===== config.mk =====
export PLATFORM = asap7
export DESIGN_NAME = lc2k_regfile_wb_flat
export DESIGN_NICKNAME = d
export VERILOG_FILES = /design/src/rtl/lc2k_pkg.sv /design/src/rtl/lc2k_regfile_wb_if.sv /design/src/rtl/lc2k_scoreboard.sv /design/src/rtl/lc2k_regfile_wb.sv /design/src/flat_wrapper.sv
export SDC_FILE = /design/constraint.sdc
export NUM_CORES = 1
export LEC_CHECK = 0
export BUFFER_PORTS_ARGS = -buffer_cell BUFx2_ASAP7_75t_R
export CAP_MARGIN = 20
export CORE_ASPECT_RATIO = 0.8
export CORE_UTILIZATION = 48
export CORNER = WC
export CTS_CLUSTER_SIZE = 16
export DETAILED_ROUTE_END_ITERATION = 10
export PLACE_DENSITY = 0.67
export SLEW_MARGIN = 10
export SYNTH_ARGS = -nofsm -noshare
export SYNTH_HDL_FRONTEND = slang
export SYNTH_SLANG_ARGS = --single-unit

===== constraint.sdc =====
# times in ps, capacitances in fF
create_clock -name clk -period 600 [get_ports clk]
set_input_delay 30 -clock clk [delete_from_list [all_inputs] [get_ports clk]]
set_output_delay 30 -clock clk [all_outputs]
set_load 0.5 [all_outputs]

===== src/rtl/lc2k_pkg.sv =====
// lc2k_pkg: shared LC2K register-file constants, index/word types and FSM states.
package lc2k_pkg;
    localparam int NUM_REGS = 8;
    localparam int ADDR_W = 3;
    localparam int DATA_W = 32;
    typedef logic [ADDR_W-1:0] reg_idx_t;
    typedef logic [DATA_W-1:0] word_t;
    typedef enum logic [0:0] {RF_INIT = 1'b0, RF_RUN = 1'b1} rf_state_t;
endpackage


===== src/rtl/lc2k_regfile_wb_if.sv =====
// lc2k_regfile_wb_if: write-back, issue and operand-read signals of the LC2K register file.
interface lc2k_regfile_wb_if;
    import lc2k_pkg::*;
    logic wb_valid;
    logic wb_ready;
    reg_idx_t wb_dest;
    word_t wb_data;
    logic issue_valid;
    reg_idx_t issue_dest;
    logic rd_en;
    reg_idx_t rd_addr_a;
    reg_idx_t rd_addr_b;
    logic rd_stall;
    logic rd_valid;
    word_t rd_data_a;
    word_t rd_data_b;
    logic [NUM_REGS-1:0] busy;
    modport master (
        output wb_valid, wb_dest, wb_data, issue_valid, issue_dest, rd_en, rd_addr_a, rd_addr_b,
        input wb_ready, rd_stall, rd_valid, rd_data_a, rd_data_b, busy
    );
    modport slave (
        input wb_valid, wb_dest, wb_data, issue_valid, issue_dest, rd_en, rd_addr_a, rd_addr_b,
        output wb_ready, rd_stall, rd_valid, rd_data_a, rd_data_b, busy
    );
endinterface


===== src/rtl/lc2k_scoreboard.sv =====
// lc2k_scoreboard: per-register busy bits; an issue outranks a same-cycle write-back clear.
module lc2k_scoreboard
    import lc2k_pkg::*;
(
    input  logic clk,
    input  logic rst,
    input  logic set_en,
    input  reg_idx_t set_idx,
    input  logic clr_en,
    input  reg_idx_t clr_idx,
    input  reg_idx_t addr_a,
    input  reg_idx_t addr_b,
    output logic [NUM_REGS-1:0] busy,
    output logic busy_a,
    output logic busy_b
);
    logic [NUM_REGS-1:0] set_vec;
    logic [NUM_REGS-1:0] clr_vec;
    assign set_vec = (set_en && set_idx != '0) ? NUM_REGS'(1) << set_idx : '0;
    assign clr_vec = clr_en ? NUM_REGS'(1) << clr_idx : '0;
    // A write-back landing this cycle already satisfies a waiting reader.
    assign busy_a = busy[addr_a] & (addr_a != '0) & ~clr_vec[addr_a];
    assign busy_b = busy[addr_b] & (addr_b != '0) & ~clr_vec[addr_b];
    always_ff @(posedge clk or posedge rst) begin
        if (rst) busy <= '0;
        else busy <= set_vec | (busy & ~clr_vec);
    end
endmodule


===== src/rtl/lc2k_regfile_wb.sv =====
// lc2k_regfile_wb: LC2K register file with post-reset clear sweep, write bypass and busy scoreboard.
module lc2k_regfile_wb
    import lc2k_pkg::*;
(
    input logic clk,
    input logic rst,
    lc2k_regfile_wb_if.slave bus
);
    rf_state_t state;
    reg_idx_t cnt;
    word_t regs [NUM_REGS];
    logic run;
    logic wb_acc;
    logic rd_fire;
    logic busy_a;
    logic busy_b;
    assign run = state == RF_RUN;
    assign bus.wb_ready = run;
    assign wb_acc = bus.wb_valid & run;
    assign bus.rd_stall = bus.rd_en & (~run | busy_a | busy_b);
    assign rd_fire = bus.rd_en & ~bus.rd_stall;
    lc2k_scoreboard u_sb (
        .clk(clk),
        .rst(rst),
        .set_en(bus.issue_valid & run),
        .set_idx(bus.issue_dest),
        .clr_en(wb_acc),
        .clr_idx(bus.wb_dest),
        .addr_a(bus.rd_addr_a),
        .addr_b(bus.rd_addr_b),
        .busy(bus.busy),
        .busy_a(busy_a),
        .busy_b(busy_b)
    );
    always_ff @(posedge clk or posedge rst) begin
        if (rst) begin
            state <= RF_INIT;
            cnt <= '0;
        end else if (!run) begin
            cnt <= cnt + reg_idx_t'(1);
            if (cnt == reg_idx_t'(NUM_REGS - 1)) state <= RF_RUN;
        end
    end
    // No reset on the array itself: the INIT sweep zeroes it before any read is allowed.
    always_ff @(posedge clk) begin
        if (!run) regs[cnt] <= '0;
        else if (wb_acc && bus.wb_dest != '0) regs[bus.wb_dest] <= bus.wb_data;
    end
    function automatic word_t rd_val(input reg_idx_t a);
        return (a == '0) ? '0 : (wb_acc && bus.wb_dest == a) ? bus.wb_data : regs[a];
    endfunction
    always_ff @(posedge clk or posedge rst) begin
        if (rst) begin
            bus.rd_valid <= 1'b0;
            bus.rd_data_a <= '0;
            bus.rd_data_b <= '0;
        end else begin
            bus.rd_valid <= rd_fire;
            if (rd_fire) begin
                bus.rd_data_a <= rd_val(bus.rd_addr_a);
                bus.rd_data_b <= rd_val(bus.rd_addr_b);
            end
        end
    end
endmodule


===== src/flat_wrapper.sv =====
// flat-port wrapper written by rule: the top's interface ports become plain ports
module lc2k_regfile_wb_flat import lc2k_pkg::*;
  (clk, rst, bus_wb_valid, bus_wb_dest, bus_wb_data, bus_issue_valid, bus_issue_dest, bus_rd_en, bus_rd_addr_a, bus_rd_addr_b, bus_wb_ready, bus_rd_stall, bus_rd_valid, bus_rd_data_a, bus_rd_data_b, bus_busy);
  lc2k_regfile_wb_if bus_i ();
  input logic clk;
  input logic rst;
  input wire logic [$bits(bus_i.wb_valid)-1:0] bus_wb_valid;
  input wire logic [$bits(bus_i.wb_dest)-1:0] bus_wb_dest;
  input wire logic [$bits(bus_i.wb_data)-1:0] bus_wb_data;
  input wire logic [$bits(bus_i.issue_valid)-1:0] bus_issue_valid;
  input wire logic [$bits(bus_i.issue_dest)-1:0] bus_issue_dest;
  input wire logic [$bits(bus_i.rd_en)-1:0] bus_rd_en;
  input wire logic [$bits(bus_i.rd_addr_a)-1:0] bus_rd_addr_a;
  input wire logic [$bits(bus_i.rd_addr_b)-1:0] bus_rd_addr_b;
  output wire logic [$bits(bus_i.wb_ready)-1:0] bus_wb_ready;
  output wire logic [$bits(bus_i.rd_stall)-1:0] bus_rd_stall;
  output wire logic [$bits(bus_i.rd_valid)-1:0] bus_rd_valid;
  output wire logic [$bits(bus_i.rd_data_a)-1:0] bus_rd_data_a;
  output wire logic [$bits(bus_i.rd_data_b)-1:0] bus_rd_data_b;
  output wire logic [$bits(bus_i.busy)-1:0] bus_busy;
  assign bus_i.wb_valid = bus_wb_valid;
  assign bus_i.wb_dest = bus_wb_dest;
  assign bus_i.wb_data = bus_wb_data;
  assign bus_i.issue_valid = bus_issue_valid;
  assign bus_i.issue_dest = bus_issue_dest;
  assign bus_i.rd_en = bus_rd_en;
  assign bus_i.rd_addr_a = bus_rd_addr_a;
  assign bus_i.rd_addr_b = bus_rd_addr_b;
  assign bus_wb_ready = bus_i.wb_ready;
  assign bus_rd_stall = bus_i.rd_stall;
  assign bus_rd_valid = bus_i.rd_valid;
  assign bus_rd_data_a = bus_i.rd_data_a;
  assign bus_rd_data_b = bus_i.rd_data_b;
  assign bus_busy = bus_i.busy;
  lc2k_regfile_wb u_core (.clk(clk), .rst(rst), .bus(bus_i));
endmodule

==> flow_summary.toml, run 1 <==
[critical_path]
worstPathRequired_ps = 705
cp-start-kind = "flip-flop"
ff2ff_path_depth = 9
rr_endpoint = "u_core.regs[4][12]"
r2r_slack_ps = 12
arrival_ps = 693
crit_fanout = 41
crit_type = "reg2reg"
cp-end-kind = "flip-flop"
startpoint = "u_core.bus.wb_ready"
r2r-start = "u_core.bus.wb_ready"
critical_path.endpoint = "u_core.regs[4][12]"

[drt]
vias = 21420
postRouteAntennaNets = 0
drt_wl_total_mm = 7.374
drt_iter0_drc = 459
vias_per_cell = 8.299
first_pass_iters = 4
drc_errors = 0
avgRoutedWirePerCell_um = 2.857

[cells_and_area]
diodes = 0
drive_gt1_share_pct = 34.42
fillers = 2810
area_growth_syn_to_layout_pct = 9.748
fin_nets = 2428
finish.utilization_pct = 53.53
layout_commonest_cell = "NAND2x1"
final_cell_mix = "NAND2x1, OA21x2, DFFHQNx1, BUFx2, INVx1"

[grt]
grt_pass1_vias = 18150
grt_max_degree = 68
gr-total-overflow = 0
track_usage_pct = 13.08
grt_pass1_wl_mm = 10.69

[sta]
report.final.slew_viol_count = 0
rsz0062_at_grt = "no"
tightest_slew_ps = 262.8
fmaxAchievable_mhz = 1702
maxSlewHeadroom_pct = 17.87
tns_ps = 0
hold_viol_final = 0
skew_ps = 15.56
timing.final.crit_share_pct = 97.94
finalSetupViolations = 0
fin_crit_ps = 587.6

[synthesis]
seq_area_frac_synth_pct = 38.94
avgSynthCellArea_um2 = 0.1223
synth_cell_types = 35
netlist_area_um2 = 266.7
netlist_instances = 2181
synth-seq-cells = 333
yosys_warnings = 1

[die]
dieArea_um2 = 654.4
coreArea_um2 = 546.7
die_w_um = 28.35
pin_count = 124
rows = 77
die_y_um = 23.08
initial_core_util_pct = 48.77

[pwr]
power.leakage_uw = 3.170
p_per_area_nw_per_um2 = 6007
vdd_drop_max_uv = 3310

[cts]
cts_buffers = 24
cts.sink_count = 333
cts_tree = "built"
clock_latency_ps = 138
htree_levels = 1
clk_path_buf_depth = 3
cts.clk_slew.worst_paths_ps = 24
clock-root-buffer = "BUFx8"

[flow_run]
maxCapViolations = 0

[worst_hold_path]
holdCritPathClass = "in2reg"

[placed_design]
portBuffers = 123
gp_congestion = 0.5968
dp_hpwl_mm = 4.631

[outcome]
status = "completed"
==> registers in the layout, indices dropped and copies added, names as in the netlist <==
name / count
u_core.regs: 256
u_core.bus.rd_data_a: 32
u_core.bus.rd_data_b: 32
u_core.u_sb.busy: 8
u_core.cnt: 3
u_core.bus.rd_valid: 1
u_core.bus.wb_ready: 1
==> cell type report <==
class	instances	area [um2]	area share, %
sequential	333	103.8	35.48
multi-input combinational	1398	136.7	46.69
inverter	252	11.14	3.806
tap	193	5.628	1.923
timing repair buffer	293	23.59	8.061
tie	77	3.368	1.151
clock buffer	35	8.442	2.884
==> cells in the mapped netlist <==
cell / n / area, um2
AND2x2: 51 / 4.461
AND3x1: 60 / 5.249
AND4x1: 32 / 3.266
AO211x2: 1 / 0.2333
AO21x1: 217 / 18.98
AO221x1: 32 / 4.666
AO32x1: 47 / 5.482
AOI211x1: 1 / 0.1750
AOI21x1: 1 / 0.1166
AOI221x1: 1 / 0.2041
AOI22x1: 1 / 0.1458
BUFx2: 182 / 13.27
BUFx3: 3 / 0.2624
BUFx4f: 4 / 0.4666
BUFx5: 1 / 0.1166
BUFx6f: 7 / 1.021
DFFASRHQNx1: 77 / 29.19
DFFHQNx1: 256 / 74.65
INVx1: 251 / 10.98
INVx2: 1 / 0.05832
NAND2x1: 355 / 31.06
NOR2x1: 80 / 6.998
OA211x2: 157 / 18.31
OA21x2: 264 / 26.94
OA31x2: 2 / 0.4374
OA33x2: 1 / 0.1458
OAI21x1: 13 / 1.516
OAI22x1: 2 / 0.2916
OR2x2: 2 / 0.1750
OR3x1: 47 / 4.112
OR4x1: 22 / 2.245
OR5x1: 1 / 0.1166
TIEHIx1: 1 / 0.04374
XNOR2x2: 5 / 0.8019
XOR2x2: 3 / 0.4811
==> how the worst min path moves through the flow <==
stage	from	slack, ps	endpoint	depth (start not counted)
floorplan	bus_issue_dest[2]	20	u_core.u_sb.busy[3]	1
global placement	bus_issue_dest[2]	58	u_core.u_sb.busy[3]	2
detailed placement	bus_issue_dest[2]	59	u_core.u_sb.busy[3]	2
CTS	bus_wb_data[7]	1	u_core.regs[3][7]	4
global route	bus_wb_data[7]	1	u_core.regs[7][7]	4
finish	bus_wb_data[5]	5	u_core.regs[2][5]	4
==> worst max-delay path, cell delays in order, from the launching register on <==
cell and delay (ps):
DFFASRHQNx1 93, BUFx3 37, BUFx2 31, BUFx2 47, AOI211x1 40, BUFx5 86, OA21x2 52, NAND2x1 24
BUFx3 83, AO21x1 50
==> power breakdown <==
part	leakage, uW	total [uW]	internal, uW	switching, uW
Clock	0.178	409	227	182
Combinational	2.03	556	317	238
Sequential	0.959	792	707	84.9
==> cells by family (layout without fill, tap and decap cells) <==
logic type             Yosys count  count (layout)  share of synthesized area [%]
other                            1              77                        0.01640
AO/OA/AOI/OAI                  740             740                          29.12
buffers and inverters          449             580                          9.814
XOR/XNOR                         8               8                         0.4811
flip-flops                     333             333                          38.94
AND/OR/NAND/NOR                650             650                          21.63
==> per-stage QoR <==
step	hold slack (ps)	cell area [um2]	total power [uW]	setup slack [ps]	std cells
floorplan	20.17	270.0	1234	100.3	2257
detailed placement	59.27	277.0	1346	71.35	2448
finish	5.452	292.7	1758	12.37	2581
global placement	58.06	277.0	1340	78.66	2448
CTS	1.279	292.5	1756	6.094	2580
global route	1.137	292.7	1809	3.352	2581
==> layer usage <==
layer	wire, um	vias up	global-route usage, %
M7	0	-	0.008576
M6	0	0	0.01894
M5	178	2	2.030
M4	1167	210	4.735
M3	3337	1761	24.88
M2	2690	11740	32.48
M1	-	7704	-
==> repair_timing <==
item	CTS	global route
gates cloned	0	0
hold buffers	91	0
endpoints found under the setup margin	1	28
pin swaps	1	1
gates resized for setup	1	2
setup buffers	7	1
endpoints found under the hold margin	322	0
Note: power is estimated with default switching activity, not from simulation.
==> run 2, diff against run 1 <==
- PLACE_DENSITY: 0.67 -> 0.77
==> run 2 against run 1 <==
Against the previous run: worst hold slack worse by 1.0 ps; critical path depth down 2; clock skew down 1.4 ps; clock-buffer cell count up 6; sequential power about the same; via count up 0.39%; register-to-register slack better by 34 ps; clock power up 3%; sequential cell count unchanged; critical path type is now reg2out; critical endpoint is now bus_rd_stall; largest power group unchanged.
==> flow_summary.toml, run 2 (synthesis results as in run 1) <==
[pwr]
p_per_area_nw_per_um2 = 6076
vdd_drop_max_uv = 3949
power_uw = 1774
power.leakage_uw = 3.145

[cells_and_area]
largest_register_ffs = 256
final_cell_mix = "NAND2x1, OA21x2, BUFx2, DFFHQNx1, INVx1"
fin_nets = 2418
diodes = 0
drive_gt1_share_pct = 34.27
reg_top3 = "u_core.regs: 256 flops, u_core.bus.rd_data_a: 32 flops, u_core.bus.rd_data_b: 32 flops"
regMostFlops = "u_core.regs"
fillers = 2683
finish.utilization_pct = 53.39
area_growth_syn_to_layout_pct = 9.470
layout_commonest_cell = "NAND2x1"

[die]
dieArea_um2 = 654.4
die_w_um = 28.35
pin_count = 124
initial_core_util_pct = 48.77
coreArea_um2 = 546.7
rows = 77
die_y_um = 23.08

[sta]
report.final.slew_viol_count = 0
fin_ws_ps = 21.35
tightest_slew_ps = 265.9
maxSlewHeadroom_pct = 16.91
skew_ps = 14.15
tns_ps = 0
hold_viol_final = 0
fmaxAchievable_mhz = 1728
fin_crit_ps = 578.7
finalSetupViolations = 0
rsz0062_at_grt = "no"
timing.final.crit_share_pct = 96.44

[critical_path]
r2r-start = "u_core.u_sb.busy[4]"
crit_type = "reg2out"
arrival_ps = 549
startpoint = "u_core.u_sb.busy[7]"
cp-start-kind = "flip-flop"
cp-end-kind = "output port"
crit_fanout = 33
worstPathRequired_ps = 570

[placed_design]
gp_congestion = 0.5986
dp_slack_ps = 70.43
portBuffers = 123
dp_hpwl_mm = 4.399

[cts]
htree_levels = 1
clk_path_buf_depth = 3
cts.sink_count = 333
cts.clk_slew.worst_paths_ps = 22
cts_tree = "built"
cts_buffers = 24
clock-root-buffer = "BUFx8"
clock_latency_ps = 138

[worst_hold_path]
min_from = "bus_wb_data[7]"
holdCritPathClass = "in2reg"

[drt]
vias_per_cell = 8.345
postRouteAntennaNets = 0
wl_m3_mm = 3.465
drc_errors = 0
m2_length_mm = 2.386
avgRoutedWirePerCell_um = 2.842
first_pass_iters = 4
dr_wl_m4_mm = 1.274
drt_wl_total_mm = 7.324
drt_iter0_drc = 612
vias = 21500

[grt]
grt_max_degree = 87
grt_pass1_wl_mm = 10.73
gr-total-overflow = 0
grt_pass1_vias = 18870
track_usage_pct = 12.92

[flow_run]
maxCapViolations = 0

[outcome]
status = "completed"
-- run 2: changes by cell type in the layout (fill, tap and decap cells not counted), sizes merged --
cell	before	now
BUF	328	324
-- run 2: final cells by class --
type	instances	area, um2	share of cell area [%]
inverters	252	11.12	3.811
tie cells	77	3.368	1.154
clock buffers	41	8.879	3.042
repair buffers	283	22.42	7.682
multi-input cells	1398	136.7	46.81
flip-flops and latches	333	103.8	35.57
well taps	193	5.628	1.928
-- run 2: final timing paths --
check	to	slack [ps]	cells past startpoint
setup / recovery	bus_rd_stall	21	7
setup reg to reg	u_core.bus.rd_data_b[3]	47	8
hold reg to reg	u_core.regs[0][14]	80	1
max in group asynchronous	u_core.u_sb.busy[0]	463	6
hold / removal	u_core.regs[6][7]	4	4
min in group asynchronous	u_core.bus.rd_data_a[15]	24	6
-- run 2: layer usage --
metal | global-route usage, % | part of all wire [%]
M2 | 31.01 | 33
M3 | 26.35 | 47
M4 | 3.460 | 17
M5 | 2.018 | 2.6
M6 | 0 | 0.055
M7 | 0 | 0
-- run 2: worst max-delay path, stage by stage, from the launching register on --
cell and delay, ps:
DFFASRHQNx1 107, NAND2x1 20, OA211x2 56, OR3x1 52, AOI221x1 40, BUFx12 57, NOR2x1 28, BUFx2 33
-- run 2: repair_timing --
action,4_1_cts,5_1_grt
cloned,0,1
hold buffers,94,0
setup buffers,0,5
endpoints found under the hold margin,308,0
setup endpoints to repair,1,1
gates resized for setup,3,1
pin swaps,0,1
-- run 2: metrics by stage --
step                hold WS, ps  cell area, um2  instances
finish                    4.403           291.9       2577
global route             0.6215           291.9       2577
CTS                       1.128           291.4       2571
detailed placement        58.12           275.6       2436
global placement          58.77           275.6       2436
floorplan                 20.17           270.0       2257
-- run 2: report_power, final --
part	switching [uW]	internal (uW)	total, uW
Sequential	85.2	707	793
Combinational	243	316	561
Clock	185	235	420
Total	513	1260	1770
==> run 3, diff against run 2 <==
- GPL_TIMING_DRIVEN: not set -> 0
- PLACE_DENSITY: 0.77 -> not set
- PLACE_DENSITY_LB_ADDON: not set -> 0.08
==> run 3 against run 2 <==
Against the previous run: clock skew up 4.4 ps; core utilization increased by 1.7 points; maximum frequency fell by 1.5%; wire length rose by 15%; sequential power barely moved; cell count increased by 5.2%; critical path type is now reg2reg; largest power group unchanged; highest routed layer unchanged.
==> flow_summary.toml, run 3 (synthesis results as in run 1) <==
[sta]
tightest_slew_ps = 152.5
report.final.slew_viol_count = 0
timing.final.crit_share_pct = 97.86
maxSlewHeadroom_pct = 52.35
rsz0062_at_grt = "yes"
fin_crit_ps = 587.2
skew_ps = 18.51
hold_slack_ps = 4.880
hold_viol_final = 0
finalSetupViolations = 0
fmaxAchievable_mhz = 1703

[critical_path]
ff2ff_path_depth = 9
crit_fanout = 10
worstPathRequired_ps = 712
arrival_ps = 700
cp-start-kind = "flip-flop"
crit_type = "reg2reg"
cp-end-kind = "flip-flop"

[drt]
dr_wl_m4_mm = 1.299
vias_per_cell = 8.275
first_pass_iters = 5
drt_iter0_drc = 593
avgRoutedWirePerCell_um = 3.120
m2_length_mm = 3.249
vias = 22430
wl_m3_mm = 3.703
postRouteAntennaNets = 0
top_layer = "M6"
drt_wl_total_mm = 8.458
drc_errors = 0

[flow_run]
maxCapViolations = 0

[pwr]
vdd_drop_max_uv = 3113
switchingPower_uw = 525.9
p_int_uw = 1250
p_per_area_nw_per_um2 = 5905
power.leakage_uw = 3.288
power_switching_share_pct = 29.55
clockPowerShare_pct = 22.9
seqPwrFrac_pct = 44.6
combPwrFrac_pct = 32.5

[grt]
grt_pass1_vias = 18780
grt_max_degree = 33
track_usage_pct = 14.96
grt_pass1_wl_mm = 11.83
gr-total-overflow = 0

[outcome]
status = "completed"

[die]
coreArea_um2 = 546.7
initial_core_util_pct = 48.77
pin_count = 124
rows = 77
die_w_um = 28.35
dieArea_um2 = 654.4
die_y_um = 23.08

[cts]
cts_tree = "built"
clk_path_buf_depth = 3
cts_buffers = 24
clock_latency_ps = 143
cts.sink_count = 333
cts.clk_slew.worst_paths_ps = 21
htree_levels = 1
clock-root-buffer = "BUFx8"

[worst_hold_path]
hold_path_depth = 4
holdCritPathClass = "in2reg"

[cells_and_area]
final_cell_mix = "BUFx2, NAND2x1, OA21x2, DFFHQNx1, INVx1"
area_growth_syn_to_layout_pct = 13.01
finish.utilization_pct = 55.12
diodes = 0
largest_register_ffs = 256
regMostFlops = "u_core.regs"
layout_commonest_cell = "BUFx2"
reg_top3 = "u_core.regs: 256 flops, u_core.bus.rd_data_a: 32 flops, u_core.bus.rd_data_b: 32 flops"
drive_gt1_share_pct = 37.65
fin_nets = 2559

[placed_design]
portBuffers = 116
gp_congestion = 0.6351
dp_hpwl_mm = 6.371
## run 3: changes by cell type in the layout (fill, tap and decap cells not counted), moves of 2 or more
| cell | previous run | this run |
|---|---|---|
| BUFx4 | 2 | 0 |
| BUFx5 | 7 | 1 |
| BUFx2 | 257 | 408 |
| AO21x2 | 2 | 0 |
| BUFx3 | 17 | 9 |
| AO21x1 | 215 | 217 |
| INVx1 | 248 | 250 |
| BUFx6f | 14 | 8 |
| BUFx4f | 0 | 4 |
## run 3: path summary, 6_finish.rpt
kind | startpoint | endpoint | slack (ps)
min in group asynchronous | rst | u_core.bus.rd_data_b[26] | 7
hold / removal | bus_wb_data[7] | u_core.regs[7][7] | 5
hold reg to reg | u_core.regs[0][13] | u_core.regs[0][13] | 81
setup / recovery | u_core.bus.wb_ready | u_core.regs[7][11] | 13
max in group asynchronous | rst | u_core.bus.rd_data_b[3] | 504
setup reg to reg | u_core.bus.wb_ready | u_core.regs[7][11] | 13
## run 3: what timing repair did
item / CTS / global route
setup endpoints to repair: 28 / 43
hold buffers: 95 / 3
pin swaps: 1 / 1
cloned: 0 / 1
hold endpoints to repair: 340 / 4
gates resized for setup: 3 / 8
setup buffers: 1 / 9
## run 3: metal layers
metal | GRT usage (%) | vias to the layer above
M1 | - | 7965
M2 | 37.77 | 12350
M3 | 27.61 | 1915
M4 | 5.851 | 196
M5 | 2.318 | 4
M6 | 0 | 0
M7 | 0 | -
## run 3: power by group through the flow
| stage | logic [uW] | clock network (uW) | registers, uW |
|---|---|---|---|
| 2_1_floorplan | 436 | 0 | 797 |
| 3_3_place_gp | 554 | 0 | 807 |
| 3_5_place_dp | 559 | 0 | 807 |
| 4_1_cts | 571 | 408 | 794 |
| 5_1_grt | 604 | 425 | 800 |
| 6_report | 578 | 408 | 794 |
## run 3: layout make-up
type,instances,area (um2)
clock buffer,33,8.048
buffer,197,15.29
fill,3014,245.4
inverter,252,11.08
tap,193,5.628
multi-input combinational,1398,136.7
sequential,333,103.8
tie,77,3.368
timing repair buffer,227,17.04
clock inverter,1,0.3791
## run 3: through the flow
| stage | power [uW] | TNS (ps) | setup WS [ps] | cells | cell area (um2) |
|---|---|---|---|---|---|
| 6_report | 1779 | 0 | 12.81 | 2711 | 301.4 |
| 5_1_grt | 1829 | -11.70 | -11.70 | 2711 | 301.4 |
| 4_1_cts | 1772 | 0 | 1.714 | 2698 | 300.3 |
| 3_5_place_dp | 1366 | 0 | 1.901 | 2568 | 284.8 |
| 3_3_place_gp | 1361 | 0 | 2.016 | 2566 | 284.1 |
| 2_1_floorplan | 1234 | 0 | 100.3 | 2257 | 270.0 |
## run 3: critical path: stages, from the launching register on
cell and delay (ps):
DFFASRHQNx1 103, BUFx2 63, OR3x1 51, BUFx2 54, OA21x2 42, AO21x1 47, BUFx2 64, BUFx3 68
NAND2x1 25, OA21x2 35
